`src/rtl/mem_bus_arbiter.sv`:
```
// Two-master round-robin arbiter for the 16-bit external memory bus.
// Optional MEM_BUS_ARBITER_LOCK_EN adds per-master bus lock for atomic RMW.
module mem_bus_arbiter #(
  parameter int MAX_WAIT = 15
) (
  input  logic        clk,
  input  logic        rst_n,
  input  logic        m0_req_i,
  input  logic        m0_we_i,
  input  logic [15:0] m0_addr_i,
  input  logic [15:0] m0_wdata_i,
  output logic        m0_ack_o,
  output logic        m0_err_o,
  output logic [15:0] m0_rdata_o,
  input  logic        m1_req_i,
  input  logic        m1_we_i,
  input  logic [15:0] m1_addr_i,
  input  logic [15:0] m1_wdata_i,
  output logic        m1_ack_o,
  output logic        m1_err_o,
  output logic [15:0] m1_rdata_o,
`ifdef MEM_BUS_ARBITER_LOCK_EN
  input  logic        m0_lock_i,
  input  logic        m1_lock_i,
`endif
  output logic [15:0] addr_o,
  output logic        re_o,
  output logic        we_o,
  output logic [15:0] data_o,
  output logic        data_oe_o,
  input  logic [15:0] data_i,
  input  logic        needWait_i,
  output logic [1:0]  grant_o
);

  localparam int CL = $clog2(MAX_WAIT + 1);
  localparam int CW = (CL > 4) ? CL : 4;
  localparam logic [CW-1:0] SAT =
    (MAX_WAIT == 0) ? {CW{1'b1}} : CW'(MAX_WAIT);
  localparam logic [CW-1:0] LAST = SAT - 1'b1;
  localparam bit TO_EN = (MAX_WAIT != 0);

  typedef enum logic [1:0] {
    IDLE,
    BUS,
    DONE
  } state_t;

  state_t        state_q, state_d;
  logic          owner_q, owner_d;
  logic          last_q, last_d;
  logic          we_q, we_d;
  logic [15:0]   addr_q, addr_d;
  logic [15:0]   wdata_q, wdata_d;
  logic [CW-1:0] cnt_q, cnt_d;
  logic          err_q, err_d;
  logic [15:0]   rdata0_q, rdata0_d;
  logic [15:0]   rdata1_q, rdata1_d;
  logic [1:0]    req;
  logic          gnt;
  logic          pick;
  logic          lock_held;
  logic          lock_id;

  assign req = {m1_req_i, m0_req_i};

`ifdef MEM_BUS_ARBITER_LOCK_EN
  logic       lock_act_q, lock_act_d;
  logic       lock_id_q, lock_id_d;
  logic [1:0] lock_in;

  assign lock_in   = {m1_lock_i, m0_lock_i};
  assign lock_held = lock_act_q & lock_in[lock_id_q];
  assign lock_id   = lock_id_q;

  // Release only in IDLE; record holder at completion
  always_comb begin
    lock_act_d = lock_act_q;
    lock_id_d  = lock_id_q;
    if (state_q == IDLE && lock_act_q &&
        !lock_in[lock_id_q]) begin
      lock_act_d = 1'b0;
    end
    if (state_q == DONE && lock_in[owner_q]) begin
      lock_act_d = 1'b1;
      lock_id_d  = owner_q;
    end
  end

  always_ff @(posedge clk or negedge rst_n) begin
    if (!rst_n) begin
      lock_act_q <= 1'b0;
      lock_id_q  <= 1'b0;
    end else begin
      lock_act_q <= lock_act_d;
      lock_id_q  <= lock_id_d;
    end
  end
`else
  assign lock_held = 1'b0;
  assign lock_id   = 1'b0;
`endif

  always_comb begin
    state_d  = state_q;
    owner_d  = owner_q;
    last_d   = last_q;
    we_d     = we_q;
    addr_d   = addr_q;
    wdata_d  = wdata_q;
    cnt_d    = cnt_q;
    err_d    = err_q;
    rdata0_d = rdata0_q;
    rdata1_d = rdata1_q;
    gnt      = 1'b0;
    pick     = 1'b0;
    unique case (state_q)
      IDLE: begin
        if (lock_held) begin
          gnt  = req[lock_id];
          pick = lock_id;
        end else begin
          unique case (1'b1)
            (req == 2'b11): begin
              gnt  = 1'b1;
              pick = ~last_q;
            end
            (req == 2'b01): begin
              gnt  = 1'b1;
              pick = 1'b0;
            end
            (req == 2'b10): begin
              gnt  = 1'b1;
              pick = 1'b1;
            end
            default: begin
              gnt  = 1'b0;
              pick = 1'b0;
            end
          endcase
        end
        if (gnt) begin
          state_d = BUS;
          owner_d = pick;
          we_d    = pick ? m1_we_i : m0_we_i;
          addr_d  = pick ? m1_addr_i : m0_addr_i;
          wdata_d = pick ? m1_wdata_i : m0_wdata_i;
          cnt_d   = '0;
          err_d   = 1'b0;
          if (!lock_held) last_d = pick;
        end
      end
      BUS: begin
        if (!needWait_i) begin
          state_d = DONE;
          if (!we_q) begin
            if (owner_q) rdata1_d = data_i;
            else         rdata0_d = data_i;
          end
        end else begin
          if (cnt_q != SAT) cnt_d = cnt_q + 1'b1;
          if (TO_EN && cnt_q == LAST) begin
            state_d = DONE;
            err_d   = 1'b1;
          end
        end
      end
      DONE: begin
        state_d = IDLE;
      end
      default: begin
        state_d = IDLE;
      end
    endcase
  end

  always_ff @(posedge clk or negedge rst_n) begin
    if (!rst_n) begin
      state_q  <= IDLE;
      owner_q  <= 1'b0;
      last_q   <= 1'b1;
      we_q     <= 1'b0;
      addr_q   <= '0;
      wdata_q  <= '0;
      cnt_q    <= '0;
      err_q    <= 1'b0;
      rdata0_q <= '0;
      rdata1_q <= '0;
    end else begin
      state_q  <= state_d;
      owner_q  <= owner_d;
      last_q   <= last_d;
      we_q     <= we_d;
      addr_q   <= addr_d;
      wdata_q  <= wdata_d;
      cnt_q    <= cnt_d;
      err_q    <= err_d;
      rdata0_q <= rdata0_d;
      rdata1_q <= rdata1_d;
    end
  end

  logic in_bus, in_done;
  assign in_bus  = (state_q == BUS);
  assign in_done = (state_q == DONE);

  assign addr_o     = addr_q;
  assign data_o     = wdata_q;
  assign re_o       = in_bus & ~we_q;
  assign we_o       = in_bus & we_q;
  assign data_oe_o  = in_bus & we_q;
  assign grant_o    = (state_q == IDLE) ? 2'b00 :
                      (owner_q ? 2'b10 : 2'b01);
  assign m0_ack_o   = in_done & ~owner_q;
  assign m1_ack_o   = in_done & owner_q;
  assign m0_err_o   = in_done & ~owner_q & err_q;
  assign m1_err_o   = in_done & owner_q & err_q;
  assign m0_rdata_o = rdata0_q;
  assign m1_rdata_o = rdata1_q;

endmodule

```
`config.mk`:
```
export PLATFORM = ihp-sg13g2
export DESIGN_NAME = mem_bus_arbiter
export DESIGN_NICKNAME = d
export VERILOG_FILES = /design/src/rtl/mem_bus_arbiter.sv
export SDC_FILE = /design/constraint.sdc
export NUM_CORES = 1
export LEC_CHECK = 0
export ABC_AREA = 1
export BUFFER_PORTS_ARGS = -buffer_cell sg13g2_buf_2
export CORE_MARGIN = 24
export CORE_UTILIZATION = 44
export DETAILED_ROUTE_END_ITERATION = 8
export GPL_TIMING_DRIVEN = 0
export PLACE_DENSITY_LB_ADDON = 0.1
export SYNTH_ARGS = -nofsm -noshare
export SYNTH_HDL_FRONTEND = slang
export SYNTH_SLANG_ARGS = --single-unit
```
`constraint.sdc`:
```
create_clock -name clk -period 0.85 [get_ports clk]
set_input_delay 0.17 -clock clk [delete_from_list [all_inputs] [get_ports clk]]
set_output_delay 0.17 -clock clk [all_outputs]
set_load 0.01 [all_outputs]
```
`ihp-sg13g2_excerpts/config.mk`:
```
# Some lines of ihp-sg13g2/config.mk
# A value set with ?= is a default, which the design's own settings replace.
export DONT_USE_CELLS += \
sg13g2_lgcp_1 \
sg13g2_sighold \
sg13g2_slgcp_1 \
sg13g2_dfrbp_2
export MIN_ROUTING_LAYER    ?= Metal2
export MAX_ROUTING_LAYER    ?= Metal5
```
`ihp-sg13g2_excerpts/tech.lef`:
```
# Some lines of ihp-sg13g2/lef/sg13g2_tech.lef
LAYER Metal2
  TYPE ROUTING ;
  DIRECTION VERTICAL ;
  PITCH 0.48 ;
  WIDTH 0.20 ;
END Metal2
LAYER Metal3
  TYPE ROUTING ;
  DIRECTION HORIZONTAL ;
  PITCH 0.42 ;
  WIDTH 0.20 ;
END Metal3
LAYER Metal4
  TYPE ROUTING ;
  DIRECTION VERTICAL ;
  PITCH 0.48 ;
  WIDTH 0.20 ;
END Metal4
LAYER Metal5
  TYPE ROUTING ;
  DIRECTION HORIZONTAL ;
  PITCH 0.42 ;
  WIDTH 0.20 ;
END Metal5
# Some lines of ihp-sg13g2/lef/sg13g2_stdcell.lef
SITE CoreSite
  CLASS CORE ;
  SIZE 0.48 BY 3.78 ;
END CoreSite
```
`ihp-sg13g2_excerpts/setRC.tcl`:
```
# Some lines of ihp-sg13g2/setRC.tcl
# kohm/um and pF/um, for estimates until the routed wires are extracted.
set_layer_rc -layer Metal2 -resistance 2.53519E-03 -capacitance 1.69121E-04
set_layer_rc -layer Metal3 -resistance 1.54329E-03 -capacitance 1.82832E-04
set_layer_rc -layer Metal4 -resistance 6.31424E-04 -capacitance 1.66454E-04
set_layer_rc -layer Metal5 -resistance 6.84051E-04 -capacitance 8.57431E-05
set_wire_rc -signal -resistance 2.07259E-03 -capacitance 1.73072E-04
set_wire_rc -clock -resistance 2.48603E-03 -capacitance 1.44812E-04
```
`ihp-sg13g2_excerpts/cells.lib`:
```
/* Parts of the Liberty data used for synthesis and timing (excerpt, values as in the source).
   Cells: for some kinds of gate, the type with the most instances after synthesis (run 1). Some
   cells of the worst setup path after synthesis (run 1) are included. Some of that path's arcs have
   their delay table, with only the index points near the path's slews and loads. The other tables
   are samples, cut to their first index points. Other cells, attributes and tables are omitted. */
/* ihp-sg13g2/lib/sg13g2_stdcell_typ_1p20V_25C.lib */
library (sg13g2_stdcell_typ_1p20V_25C) {
  delay_model : table_lookup;
  capacitive_load_unit (1,pf);
  leakage_power_unit : "1pW";
  time_unit : "1ns";
  voltage_unit : "1V";
  input_threshold_pct_fall : 50;
  input_threshold_pct_rise : 50;
  nom_temperature : 25;
  nom_voltage : 1.2;
  output_threshold_pct_fall : 50;
  output_threshold_pct_rise : 50;
  slew_lower_threshold_pct_fall : 20;
  slew_lower_threshold_pct_rise : 20;
  slew_upper_threshold_pct_fall : 80;
  slew_upper_threshold_pct_rise : 80;
  operating_conditions (sg13g2_stdcell_typ_1p20V_25C) {
    process : 1;
    temperature : 25;
    voltage : 1.2;
  }
  power_lut_template (POWER_7x7ds1) {
    variable_1 : input_transition_time;
    variable_2 : total_output_net_capacitance;
  }
  lu_table_template (TIMING_DELAY_7x7ds1) {
    variable_1 : input_net_transition;
    variable_2 : total_output_net_capacitance;
  }
  power_lut_template (passive_POWER_7x1ds1) {
    variable_1 : input_transition_time;
  }
  cell (sg13g2_buf_4) {
    area : 14.5152;
    pin (X) {
      direction : "output";
      function : "A";
      timing () {
        related_pin : "A";
        timing_sense : positive_unate;
        timing_type : combinational;
        cell_fall (TIMING_DELAY_7x7ds1) {
          index_1 ("0.0186, 0.0966");
          index_2 ("0.001, 0.0936");
          values ( \
            "0.0624446, 0.126646", \
            "0.0998451, 0.165055" \
          );
        }
      }
    }
    pin (A) {
      direction : "input";
      capacitance : 0.00370215;
    }
  }
  cell (sg13g2_buf_8) {
    area : 23.5872;
    cell_leakage_power : 692.69;
    pin (X) {
      direction : "output";
      function : "A";
    }
    pin (A) {
      direction : "input";
      capacitance : 0.00856578;
    }
  }
  cell (sg13g2_dfrbpq_1) {
    area : 48.9888;
    cell_leakage_power : 510.516;
    pin (Q) {
      direction : "output";
      function : "IQ";
      timing () {
        related_pin : "CLK";
        timing_sense : non_unate;
        timing_type : rising_edge;
        cell_rise (TIMING_DELAY_7x7ds1) {
          index_1 ("0.0186, 0.0966");
          index_2 ("0.001, 0.0234");
          values ( \
            "0.156312, 0.221556", \
            "0.193883, 0.259702" \
          );
        }
      }
    }
    pin (CLK) {
      direction : "input";
      capacitance : 0.00276968;
      internal_power () {
        rise_power (passive_POWER_7x1ds1) {
          index_1 ("0.0186, 0.0966");
          values ( \
            "0.0110468, 0.0106605" \
          );
        }
      }
    }
    pin (D) {
      direction : "input";
      capacitance : 0.00141962;
    }
    pin (RESET_B) {
      direction : "input";
      capacitance : 0.00508666;
    }
    ff (IQ,IQN) {
      clear : "RESET_B'";
      clocked_on : "CLK";
      next_state : "D";
    }
  }
  cell (sg13g2_inv_1) {
    area : 5.4432;
    cell_leakage_power : 63.0032;
    pin (Y) {
      direction : "output";
      function : "!(A)";
    }
    pin (A) {
      direction : "input";
      capacitance : 0.00286745;
    }
  }
  cell (sg13g2_nand2_1) {
    area : 7.2576;
    cell_leakage_power : 81.2456;
    pin (Y) {
      direction : "output";
      function : "!(A*B)";
      timing () {
        related_pin : "A";
        timing_sense : negative_unate;
        timing_type : combinational;
        cell_rise (TIMING_DELAY_7x7ds1) {
          index_1 ("0.0186, 0.0966, 0.174");
          index_2 ("0.001, 0.0234");
          values ( \
            "0.022718, 0.0868603", \
            "0.0437056, 0.129513", \
            "0.0541793, 0.163308" \
          );
        }
      }
      timing () {
        related_pin : "B";
        timing_sense : negative_unate;
        timing_type : combinational;
        cell_fall (TIMING_DELAY_7x7ds1) {
          index_1 ("0.0186, 0.0966");
          index_2 ("0.001, 0.0234");
          values ( \
            "0.0350609, 0.128175", \
            "0.0596944, 0.16506" \
          );
        }
      }
      internal_power () {
        related_pin : "B";
        rise_power (POWER_7x7ds1) {
          index_1 ("0.0186, 0.0966");
          index_2 ("0.001, 0.0234");
          values ( \
            "0.00191815, 0.00206323", \
            "0.00176814, 0.00192937" \
          );
        }
      }
    }
    pin (A) {
      direction : "input";
      capacitance : 0.00288593;
    }
    pin (B) {
      direction : "input";
      capacitance : 0.00297812;
    }
  }
  cell (sg13g2_nand2_2) {
    area : 10.8864;
    pin (Y) {
      direction : "output";
      function : "!(A*B)";
      timing () {
        related_pin : "B";
        timing_sense : negative_unate;
        timing_type : combinational;
        cell_fall (TIMING_DELAY_7x7ds1) {
          index_1 ("0.0186, 0.0966");
          index_2 ("0.001, 0.0468, 0.078");
          values ( \
            "0.0335398, 0.133185, 0.199677", \
            "0.0573555, 0.170153, 0.237361" \
          );
        }
      }
    }
    pin (A) {
      direction : "input";
      capacitance : 0.00559162;
    }
    pin (B) {
      direction : "input";
      capacitance : 0.00571313;
    }
  }
  cell (sg13g2_nand3_1) {
    area : 9.072;
    pin (Y) {
      direction : "output";
      function : "!(A*B*C)";
      timing () {
        related_pin : "A";
        timing_sense : negative_unate;
        timing_type : combinational;
        cell_fall (TIMING_DELAY_7x7ds1) {
          index_1 ("0.0186, 0.0966");
          index_2 ("0.001, 0.0234");
          values ( \
            "0.0439296, 0.180243", \
            "0.0694206, 0.217081" \
          );
        }
      }
    }
    pin (A) {
      direction : "input";
      capacitance : 0.00287977;
    }
    pin (B) {
      direction : "input";
      capacitance : 0.00300949;
    }
    pin (C) {
      direction : "input";
      capacitance : 0.00297917;
    }
  }
  cell (sg13g2_nor2_1) {
    area : 7.2576;
    cell_leakage_power : 82.9235;
    pin (Y) {
      direction : "output";
      function : "!(A+B)";
    }
    pin (A) {
      direction : "input";
      capacitance : 0.00304068;
    }
    pin (B) {
      direction : "input";
      capacitance : 0.00291906;
    }
  }
  cell (sg13g2_nor2_2) {
    area : 10.8864;
    pin (Y) {
      direction : "output";
      function : "!(A+B)";
      timing () {
        related_pin : "B";
        timing_sense : negative_unate;
        timing_type : combinational;
        cell_rise (TIMING_DELAY_7x7ds1) {
          index_1 ("0.0186, 0.0966");
          index_2 ("0.001, 0.0234");
          values ( \
            "0.0310609, 0.0993172", \
            "0.0515849, 0.133242" \
          );
        }
      }
    }
    pin (A) {
      direction : "input";
      capacitance : 0.00580332;
    }
    pin (B) {
      direction : "input";
      capacitance : 0.00560432;
    }
  }
}
```
# --- Word-level counts from Yosys, hierarchy flattened ---
# Cells that the tools add are included.
word_totals:
  reg_bits: 74
  inputBits: 87
op_classes:
  n_addsub: 1
  n_eq_ne: 12
  muxes: 21
  bitwise_logic: 10
  reduce_logical: 9
op_table:
  columns: ["cell", "count"]
  rows:
  - ["two-way mux 16 bit", 2]
  - ["AND reduction 4 bit", 4]
  - ["two-way mux 4 bit", 3]
  - ["two-way mux 2 bit", 5]
  - ["one-hot mux 4 bit (2 select lines)", 1]
  - ["two-way mux 1 bit", 7]
  - ["bitwise AND 1 bit", 6]
  - ["== test 2 bit, second input constant", 3]
  - ["adder 4 x 1 -> 4 bit, second input constant", 1]
  - ["== test 2 x 1 -> 1 bit, second input constant", 2]
  - ["== test 4 bit, second input constant", 1]
  - ["inequality test 2 x 1 -> 1 bit, second input constant", 2]
  - ["inequality test 2 bit, second input constant", 2]
  - ["inequality test 4 bit, second input constant", 1]
  - ["inverter 1 bit", 4]
  - ["one-hot mux 1 bit (2 select lines)", 2]
  - ["one-hot mux 2 bit (2 select lines)", 1]
  - ["AND reduction 2 bit", 2]
  - ["inequality test 3 x 2 -> 1 bit, second input constant", 1]
  - ["OR reduction 3 bit", 1]
  - ["zero test 2 bit", 1]
  - ["nonzero test 2 bit", 1]

# --- Depth between registers and ports, before layout ---
# Gate-level depths: netlist (run 1).
logic_depth:
  depth_word: 6
  depth_mapped: 9
  mapped_depth_nobuf: 7

# --- Least setup slack after synthesis (run 1) ---
# OpenSTA, ideal clock, no wires.
synth_path:
  kind: "flip-flop to flip-flop"
  start: "register state_q[0]"
  end: "register rdata0_q[10], in the netlist m0_rdata_o[10]"
  setup_ns: 0.119
  arrival_time_ns: 0.797
  setup_slack_ns: -0.065
  stages_incl_launch_ff: 8
  n_path_buf: 2
  path_cell_list: "dfrbpq_1 -> nand2_2 -> nor2_2 -> nand3_1 -> buf_4 -> buf_4 -> nand2_1 -> nand2_1"
synth_between:
  elab_chain_len: 2
synth_lines:
  columns: ["element", "line_no", "source"]
  rows:
  - ["from (decl)", "49", "state_t state_q, state_d;"]
  - ["from (signal assigned)", "190", "state_q <= state_d;"]
  - ["== test 2 x 1 -> 1 bit", "117", "unique case (state_q)"]
  - ["AND reduction 4 bit (no line)", null, null]
  - ["to (signal assigned)", "198", "rdata0_q <= rdata0_d;"]
  - ["to (decl)", "57", "logic [15:0] rdata0_q, rdata0_d;"]
# Every way passes these cells.
# A chain may end at the register's enable or synchronous reset.

# --- Worst setup path after layout (run 1) ---
layout_path:
  start: "register state_q[1]"
  end: "register cnt_q[2]"
layout_between:
  elab_chain_len: 3
  word_cells_on_any_way: 8
layout_lines:
  columns: ["element", "line_no", "source"]
  rows:
  - ["== test 2 x 1 -> 1 bit or zero test 2 bit (tied branches)", "117", null]
  - ["inequality test 2 x 1 -> 1 bit (no line) (tied with other cells)", null, null]
  - ["AND reduction 4 bit (no line)", null, null]
  - ["to (signal assigned)", "196", "cnt_q <= cnt_d;"]
  - ["to (decl)", "55", "logic [CW-1:0] cnt_q, cnt_d;"]
# Several ways; a longest one is shown, not always the timed one.

# --- Use of the excerpt's cells after synthesis (run 1) ---
synth_cells_by_type:
  columns: ["lib_cell", "count", "total_area_um2"]
  rows:
  - ["nand2_1", 213, 1545.9]
  - ["dfrbpq_1", 74, 3625.2]
  - ["nand3_1", 41, 372.0]
  - ["nor2_1", 13, 94.3]
  - ["inv_1", 8, 43.5]
  - ["buf_8", 5, 117.9]
  - ["buf_4", 4, 58.1]
  - ["nor2_2", 3, 32.7]
  - ["nand2_2", 1, 10.9]
  - ["types not in the excerpt (11)", 29, 288.5]
  - ["all cells", 391, 6188.9]

# --- Worst setup path after synthesis (run 1), arc by arc ---
# OpenSTA, ideal clock, no wires.
synth_launch:
  kind: "flip-flop to flip-flop"
  launch_clock_arrival_ns: 0.0000
synth_arcs:
  columns: ["lib_cell", "pins", "edges", "input_slew_ns", "output_load_pF", "arc_delay_ns", "out_arrival_ns"]
  rows:
  - ["dfrbpq_1", "CLK to Q", "rise to rise", 0.0000, 0.0210, 0.2054, 0.2054]
  - ["nand2_2", "B to Y", "rise to fall", 0.0938, 0.0258, 0.1173, 0.3227]
  - ["nor2_2", "B to Y", "fall to rise", 0.0919, 0.0158, 0.1039, 0.4266]
  - ["nand3_1", "A to Y", "rise to fall", 0.0920, 0.0036, 0.0846, 0.5112]
  - ["buf_4", "A to X", "fall to fall", 0.0664, 0.0427, 0.1145, 0.6257]
  - ["buf_4", "A to X", "fall to fall", 0.0478, 0.0284, 0.0956, 0.7213]
  - ["nand2_1", "A to Y", "fall to rise", 0.0372, 0.0031, 0.0342, 0.7555]
  - ["nand2_1", "B to Y", "rise to fall", 0.0320, 0.0014, 0.0411, 0.7966]
synth_path_end:
  arrival_time_ns: 0.7966
  required_ns: 0.7314
  setup_slack_ns: -0.0652

==> reports/metrics.yaml, run 1 <==
hold_viol_final: 0
cp_top_family: "simple AND/OR/NAND/NOR gates"
mostFrequentLayoutCells: "165 x buf_2, 111 x nand2_1, 103 x nand2_2, 58 x dfrbpq_1, 41 x nand3_1"
synth_area_um2: 6189
critPathBufInv: 4
path_class: "reg -> reg"
hold_ws_ps: 19.51
period_minus_slack_ps: 1057
ir_drop_uv: 24020
globalplace.congestion: 0.5691
place_area_um2: 7862
core_area_um2: 13440
vias: 3405
drt_iter0_drc: 169
violations: "fanout limit, setup timing"
synth_seq_area_share: 0.5858
post-synth-top-area-fraction: 0.5858
wl_metal3_mm: 7.820
grt_max_degree: 17
design.die.area_um2: 27760
skew_ps: 6.944
total_power_uw: 16300
grt_pass1_wl_mm: 26.56
cts_tree: "built"
clk_latency_ps: 340
min_to: "addr_o[5]"
startpoint_type: "flop"
dr.pass1.iters: 4
ys_warn_count: 1
hp-start: "m0_addr_i[5]"
die_w_um: 166.6
clk_pin_slew_ps: 30
cp_num_cells: 10
htree_levels: 4
areaGrowthSynthToFinish_pct: 66.99
worstPathArrival_ps: 1280
io_buffers: 159
grtUsageTotal: 0.08656
overflow: 0
die_h_um: 166.6
slew_headroom: 0.8982
nNetsFinal: 738
fin_area_um2: 10330
min_path_type: "in -> reg"
reg2reg_slack_ps: -210
startpoint: "state_q[1]"
clock.fmax_mhz: 946.4
drv_slew: 0
r2r_cells: 10
grt_setup_unrepaired: "true"
ant_nets: 0
antenna_found_initial: 0
max_cap_violations: 0
cts_buffers: 17
io_pins: 160
slowest_stage: "dfrbpq_2"
row_count: 30
r2r_start: "state_q[1]"
status: "finished with violations"
dr_wl_metal4_um: 320
finalCritPeriodShare: 1.243
finalSetupViolCount: 80
drv_fanout: 1
nWellTaps: 0
setup_slack_ps: -206.6
synth_seq_cells: 74
synth_largest_area_cell: "dfrbpq_1"
synthDistinctLibCells: 20
routed_wl_mm: 18.02
ctsLongestPathBuffers: 2
syn-mean-instance-area_um2: 15.83
ys_top_cells_by_area: "dfrbpq_1 59%, nand2_1 25%, nand3_1 6.0%"
final_layout_size_suffix_gt1_frac: 0.5450
worstReg2RegEnd: "cnt_q[2]"
diodes: 0
final_common_cell: "buf_2"
place_hpwl_mm: 13.19
first_global_vias: 3623
synth_nets: 478
root_buffer: "buf_4"
path_cells: "buf_2, nor2_2, nand2_2, buf_8, buf_16, buf_4, nand2_2, nand2_2, nand2_2, nand2_2"
worstSetupEndpointType: "flop"
fin_setup_tns_ps: -12110
cp_max_fo: 5
holdPathStages: 3
p_leak_uw: 0.3053
dp_slack_ps: -441.3
start_util: 0.4603
worst_slew_pin_slew_ps: 255.3
viasPerCell: 5.198
metal2_length_mm: 9.881
fillers: 563
slowest_delay_ps: 190
wire_per_inst_um: 27.51
cpMostUsedCell: "nand2_2"
powerDensity_nw_per_um2: 1577
worstPathRequired_ps: 1070
synthCells: 391
cts.sinks: 74
drc: 0
-- worst reg2reg max path, stage delays in order (launching register included) --
cell and delay, ps:
dfrbpq_2 190, buf_2 80, nor2_2 110, nand2_2 100, buf_8 100, buf_16 80, buf_4 70, nand2_2 40
nand2_2 80, nand2_2 50, nand2_2 40
-- registers in the layout, summed over array words and instances (netlist names) --
signal / cells
addr_o: 16
cnt_q: 4
data_o: 16
err_q: 1
last_q: 1
m0_rdata_o: 16
m1_rdata_o: 16
owner_q: 1
state_q: 2
we_q: 1
-- report_power, final --
part / switching (uW) / internal, uW
clock network: 952 / 1440
logic: 2730 / 3570
registers: 657 / 6950
total: 4340 / 12000
-- final cells by class --
type	count	area, um^2	area share
timing repair buffer	242	3039	0.2941
buffer	16	484.4	0.04688
inverter	11	97.98	0.009480
clock inverter	6	32.66	0.003160
clock buffer	17	391.9	0.03792
multi-input combinational	289	2635	0.2549
sequential	74	3654	0.3536
-- how the worst max path moves through the flow --
stage          slack [ps]              to
5_1_grt              -260       addr_o[0]
3_3_place_gp         -500        cnt_q[2]
2_1_floorplan         -50  m0_rdata_o[10]
6_report             -210        cnt_q[2]
3_5_place_dp         -440       addr_o[1]
4_1_cts              -210        m1_err_o
-- metrics by stage --
| step | instances | utilization |
|---|---|---|
| finish | 655 | 0.7687 |
| global route | 655 | 0.7687 |
| CTS | 647 | 0.7417 |
| detailed placement | 577 | 0.5848 |
| global placement | 550 | 0.5702 |
| floorplan | 391 | - |
-- cell usage after synthesis, drive strengths merged --
cell type / instances
a21o: 2
a21oi: 5
and2: 2
buf: 17
dfrbpq: 74
inv: 11
nand2: 214
nand2b: 1
nand3: 41
nor2: 16
nor2b: 4
nor3: 3
xnor2: 1
-- metal layers --
metal,global-route usage,up-vias,share of wire
Metal1,-,1811,-
Metal2,0.2181,1554,0.55
Metal3,0.1357,40,0.43
Metal4,0.001755,0,0.018
Metal5,0,-,0
-- kinds of logic (layout without fill, tap and decap cells) --
group / count (synthesis) / in the layout / synth area share
xor+xnor: 1 / 1 / 0.002345
buf+inv: 28 / 292 / 0.05365
compound gates: 7 / 7 / 0.01143
simple gates: 281 / 281 / 0.3468
flops: 74 / 74 / 0.5858
-- timing repair --
item | 4_1_cts | 5_1_grt
gates resized for setup | 175 | 52
setup buffers | 32 | 3
endpoints found under the hold margin | 22 | 7
hold buffers | 16 | 6
pin swaps | 33 | 20
endpoints found under the setup margin | 80 | 91
Power figures use the tool's default switching activity.
==> run 2: changes to the inputs <==
--- a/config.mk
+++ b/config.mk
@@ -11,7 +11,7 @@
 export CORE_UTILIZATION = 44
 export DETAILED_ROUTE_END_ITERATION = 8
 export GPL_TIMING_DRIVEN = 0
-export PLACE_DENSITY_LB_ADDON = 0.1
+export PLACE_DENSITY = 0.8
 export SYNTH_ARGS = -nofsm -noshare
 export SYNTH_HDL_FRONTEND = slang
 export SYNTH_SLANG_ARGS = --single-unit
==> reports/metrics.yaml, run 2 (synthesis gave the netlist of run 1 again) <==
grt_setup_unrepaired: "true"
ir_drop_uv: 27970  # +16%
powerDensity_nw_per_um2: 1609  # +2.0%
die_h_um: 166.6  # unchanged
cts_buffers: 17  # unchanged
worstSetupEndpointType: "output port"
wire_per_inst_um: 29.98  # +9.0%
drt_iter0_drc: 224  # +33%
fillers: 504  # -10%
fin_setup_tns_ps: -12070  # +39.60 ps
slew_headroom: 0.8969  # -0.001285
first_global_vias: 3730  # +3.0%
clk_pin_slew_ps: 30  # about the same
violations: "fanout limit, setup timing"
mostFrequentLayoutCells: "167 x buf_2, 118 x nand2_1, 96 x nand2_2, 55 x dfrbpq_1, 41 x nand3_1"
io_buffers: 159  # unchanged
drv_fanout: 1  # unchanged
period_minus_slack_ps: 1050  # -6.217 ps
p_clk_frac: 0.153  # +0.006
setup_slack_ps: -200.4  # +6.217 ps
place_hpwl_mm: 13.34  # +1.2%
row_count: 30  # unchanged
multi_input_comb_area_um2: 2616  # -0.69%
slowest_delay_ps: 210  # +20 ps
clk_latency_ps: 340  # about the same
status: "finished with violations"
viasPerCell: 5.603  # +7.8%
root_buffer: "buf_4"
final_layout_size_suffix_gt1_frac: 0.5439  # -0.001099
drv_slew: 0  # unchanged
nNetsFinal: 734  # -0.54%
stdcell_count: 660  # +0.76%
final_common_cell: "buf_2"
drc: 0  # unchanged
overflow: 0  # unchanged
nWellTaps: 0  # unchanged
antenna_found_initial: 0  # unchanged
finalCritPeriodShare: 1.236  # -0.007314
cp_top_family: "flip-flops"
design.die.area_um2: 27760  # unchanged
p_comb_frac: 0.394  # +0.007
die_w_um: 166.6  # unchanged
worstPathArrival_ps: 880  # -400 ps
skew_ps: 5.078  # -1.866 ps
ctsLongestPathBuffers: 2  # unchanged
hold_viol_final: 0  # unchanged
p_leak_uw: 0.3092  # +1.3%
startpoint_type: "flop"
dp_cells: 576  # -0.17%
switching_share: 0.2725  # +0.006114
finalSetupViolCount: 81  # +1.3%
slowest_stage: "dfrbpq_2"
grtUsageTotal: 0.09097  # +0.004403
max_cap_violations: 0  # unchanged
min_path_type: "in -> reg"
worst_slew_pin_slew_ps: 258.5  # +3.221 ps
routed_wl_mm: 19.79  # +9.8%
areaGrowthSynthToFinish_pct: 69.13
final-seq-area_um2: 3660  # +0.15%
internal_power_uw: 12250  # +2.4%
cts_tree: "built"
fin_util: 0.7785  # +0.009852
io_pins: 160  # unchanged
globalplace.congestion: 0.5795  # +1.8%
power.net_switching_uw: 4588  # +5.7%
start_util: 0.4603  # unchanged
fin_area_um2: 10470  # +1.3%
vias: 3698  # +8.6%
dr.pass1.iters: 4  # unchanged
ant_nets: 0  # unchanged
path_cells: "inv_4, nand2_2, nor2b_2, buf_1, buf_2"
seq_power_share: 0.453  # -0.013
core_area_um2: 13440  # unchanged
clock.fmax_mhz: 952.0  # +0.59%
path_class: "reg -> out"
worstPathRequired_ps: 680  # -390 ps
critPathBufInv: 3  # -1
htree_levels: 4  # unchanged
cts.sinks: 74  # unchanged
diodes: 0  # unchanged
cp_max_fo: 4  # -1
place_area_um2: 7855  # about the same
grt_pass1_wl_mm: 27.99  # +5.4%
grt_max_degree: 17  # unchanged
## run 2: power groups by stage
stage / Clock [uW] / Sequential (uW) / Combinational (uW)
final: 2580 / 7630 / 6630
after global routing: 2760 / 7740 / 7140
after CTS: 2570 / 7510 / 6010
after detailed placement: 0 / 7470 / 4120
after global placement: 0 / 7460 / 3880
after floorplan: 0 / 7670 / 1790
## run 2: per-stage QoR
step                      setup WS [ps]  hold slack (ps)  power [uW]
final                            -200.4            17.53       16840
after floorplan                  -48.22            247.9        9458
after global placement           -478.8            280.7       11340
after CTS                        -194.2           0.1020       16080
after global routing             -269.1           -1.505       17640
after detailed placement         -450.2            284.8       11590
## run 2: final timing paths
path	startpoint	end	slack, ps	cells past startpoint
min in group asynchronous	rst_n	state_q[0]	190	2
worst max register to register	state_q[0]	addr_o[2]	-190	9
max in group asynchronous	rst_n	addr_o[7]	60	4
worst max-delay path	state_q[1]	we_o	-200	5
worst min-delay path	m0_addr_i[11]	addr_o[11]	20	3
worst min register to register	m1_rdata_o[1]	m1_rdata_o[1]	290	2
## run 2: worst reg2reg max path, delay by kind of cell, from the launching register on
family	cells	stage delay, ps
DFF	1	210
and+or+nand+nor	4	290
buffers and inverters	5	420
## run 2: layer usage
layer	GRT usage	vias up	wire, um
Metal5	0	-	0
Metal4	0.004947	0	1016
Metal3	0.1294	132	7745
Metal2	0.2432	1756	11030
Metal1	-	1810	-
## run 2: cell type report
class | count | share of cell area
flip-flops and latches | 74 | 0.3496
repair buffers | 239 | 0.2995
multi-input cells | 289 | 0.2500
plain buffers | 15 | 0.04472
clock buffers | 26 | 0.04368
inverters | 11 | 0.009360
clock inverters | 6 | 0.003120
## run 2: what timing repair did
action / in CTS / in global routing
hold buffers: 13 / 4
pin swaps: 23 / 24
setup buffers: 35 / 7
setup endpoints to repair: 80 / 93
hold endpoints to repair: 17 / 4
resized for setup: 155 / 81
==> run 3: changes to the inputs <==
--- a/config.mk
+++ b/config.mk
@@ -11,7 +11,7 @@
 export CORE_UTILIZATION = 44
 export DETAILED_ROUTE_END_ITERATION = 8
 export GPL_TIMING_DRIVEN = 0
-export PLACE_DENSITY = 0.8
+export PLACE_DENSITY = 0.88
 export SYNTH_ARGS = -nofsm -noshare
 export SYNTH_HDL_FRONTEND = slang
 export SYNTH_SLANG_ARGS = --single-unit
==> reports/metrics.yaml, run 3 (synthesis gave the netlist of run 1 again) <==
status: "finished with violations"
violations: "fanout limit, setup timing"
grt_pass1_wl_mm: 28.45  # +1.6%
start_util: 0.4603  # unchanged
setup_slack_ps: -232.8  # -32.39 ps
skew_ps: 6.735  # +1.657 ps
p_leak_uw: 0.3034  # -1.9%
place_area_um2: 7855  # unchanged
min_path_type: "in -> reg"
fin_util: 0.7926  # +0.01404
fin_setup_tns_ps: -14280  # -2203 ps
core_area_um2: 13440  # unchanged
grt.busiest_layer: "Metal2"
cts.sinks: 74  # unchanged
grt_max_degree: 17  # unchanged
period_minus_slack_ps: 1083  # +32.39 ps
r2r_start: "state_q[1]"
drv_slew: 0  # unchanged
cts_tree: "built"
htree_levels: 4  # unchanged
drt_iter0_drc: 247  # +10%
grt_use_metal4: 0.003989  # -0.0009574
cts_buffers: 17  # unchanged
fillers: 493  # -2.2%
vias: 3733  # +0.95%
finalCritPeriodShare: 1.274  # +0.03810
clk_pin_slew_ps: 40  # about the same
clk_latency_ps: 330  # about the same
grtUsageTotal: 0.09229  # +0.001328
final_layout_size_suffix_gt1_frac: 0.5755  # +0.03155
dp_slack_ps: -452.6  # -2.425 ps
final_common_cell: "buf_2"
wire_per_inst_um: 30.68  # +2.3%
ctsLongestPathBuffers: 2  # unchanged
ir_drop_uv: 24160  # -14%
io_buffers: 159  # unchanged
antenna_found_initial: 0  # unchanged
min_to: "m0_rdata_o[12]"
startpoint_type: "flop"
hold_viol_final: 0  # unchanged
first_global_vias: 3659  # -1.9%
worstReg2RegEnd: "m1_rdata_o[12]"
p_comb_frac: 0.394  # about the same
r2r_cells: 10  # +1
switching_share: 0.2772  # +0.004753
finalSetupViolCount: 80  # -1.2%
worstPathArrival_ps: 910  # +30 ps
internal_power_uw: 12270  # +0.15%
ant_nets: 0  # unchanged
grt_util_metal2: 0.2607  # +0.01755
hp-start: "data_i[12]"
dr.pass1.iters: 4  # unchanged
design.die.area_um2: 27760  # unchanged
fin_area_um2: 10660  # +1.8%
reg2reg_slack_ps: -230  # -40 ps
mostFrequentLayoutCells: "167 x buf_2, 118 x nand2_2, 96 x nand2_1, 51 x dfrbpq_1, 41 x nand3_1"
diodes: 0  # unchanged
viasPerCell: 5.580  # -0.41%
holdPathStages: 3  # unchanged
worst_slew_pin_slew_ps: 258.6  # +0.04554 ps
max_cap_violations: 0  # unchanged
root_buffer: "buf_4"
wl_metal3_mm: 7.514  # -3.0%
powerDensity_nw_per_um2: 1593  # -0.98%
cp_max_fo: 4  # unchanged
seq_power_share: 0.454  # about the same
worstSetupEndpointType: "output port"
path_class: "reg -> out"
clock.fmax_mhz: 923.6  # -3.0%
nNetsFinal: 743  # +1.2%
grt_setup_unrepaired: "true"
die_w_um: 166.6  # unchanged
die_h_um: 166.6  # unchanged
dr_wl_metal4_mm: 1.142  # +12%
areaGrowthSynthToFinish_pct: 72.18
use_metal3: 0.1213  # -0.008151
drc: 0  # unchanged
metal2_length_mm: 11.87  # +7.6%
p_clk_frac: 0.152  # about the same
overflow: 0  # unchanged
power.net_switching_uw: 4705  # +2.6%
globalplace.congestion: 0.5882  # +1.5%
slew_headroom: 0.8969  # about the same
drv_fanout: 1  # unchanged
row_count: 30  # unchanged
place_hpwl_mm: 14.03  # +5.2%
nWellTaps: 0  # unchanged
routed_wl_mm: 20.52  # +3.7%
worstPathRequired_ps: 680  # about the same
io_pins: 160  # unchanged
==> run 3: changes by cell type in the layout (fill, tap and decap cells not counted), sizes merged <==
cell         change
dlygate4sd3      +7
buf              +2
==> run 3: through the flow <==
stage | total power (uW) | hold WS (ps) | std cells
2_1_floorplan | 9458 | 247.9 | 391
3_3_place_gp | 11300 | 280.5 | 550
3_5_place_dp | 11650 | 282.8 | 576
4_1_cts | 16050 | 3.433 | 646
5_1_grt | 17770 | -7.116 | 669
6_report | 16970 | 17.94 | 669
==> run 3: worst max-delay path, cell delays in order, from the launching register on <==
cell      delay (ps)
dfrbpq_2         210
inv_4             40
nand2_2           70
nor2_2            90
buf_1             90
buf_2             80
==> run 3: worst max path at each step <==
stage | startpoint | to | slack, ps | cells past startpoint
final | state_q[1] | re_o | -230 | 5
after global routing | state_q[0] | m1_rdata_o[12] | -300 | 8
after CTS | state_q[1] | re_o | -230 | 5
after detailed placement | m1_req_i | data_o[0] | -450 | 10
after global placement | rst_n | data_o[9] | -460 | 1
after floorplan | state_q[1] | m0_rdata_o[10] | -50 | 9
==> run 3: routing by layer <==
metal | share of wire | up-vias
Metal3 | 0.37 | 137
Metal4 | 0.056 | 0
Metal1 | - | 1832
Metal5 | 0 | -
Metal2 | 0.58 | 1764
==> run 3: cell type report <==
type,count,area (um^2),area share
timing repair buffer,247,3181,0.2985
clock buffer,26,457.2,0.04291
sequential,74,3667,0.3441
buffer,16,528.0,0.04955
multi-input combinational,289,2694,0.2529
clock inverter,6,32.66,0.003065
inverter,11,96.16,0.009024
==> run 3: power groups by stage <==
stage | Sequential, uW | Combinational, uW | Clock (uW)
global placement | 7450 | 3850 | 0
global route | 7820 | 7170 | 2780
finish | 7710 | 6690 | 2570
CTS | 7540 | 5910 | 2590
detailed placement | 7500 | 4150 | 0
floorplan | 7670 | 1790 | 0
==> run 3: repair_timing <==
action | CTS | global route
hold endpoints to repair | 13 | 18
setup buffers | 30 | 16
pin swaps | 20 | 22
setup endpoints to repair | 80 | 97
hold buffers | 10 | 14
resized for setup | 168 | 101
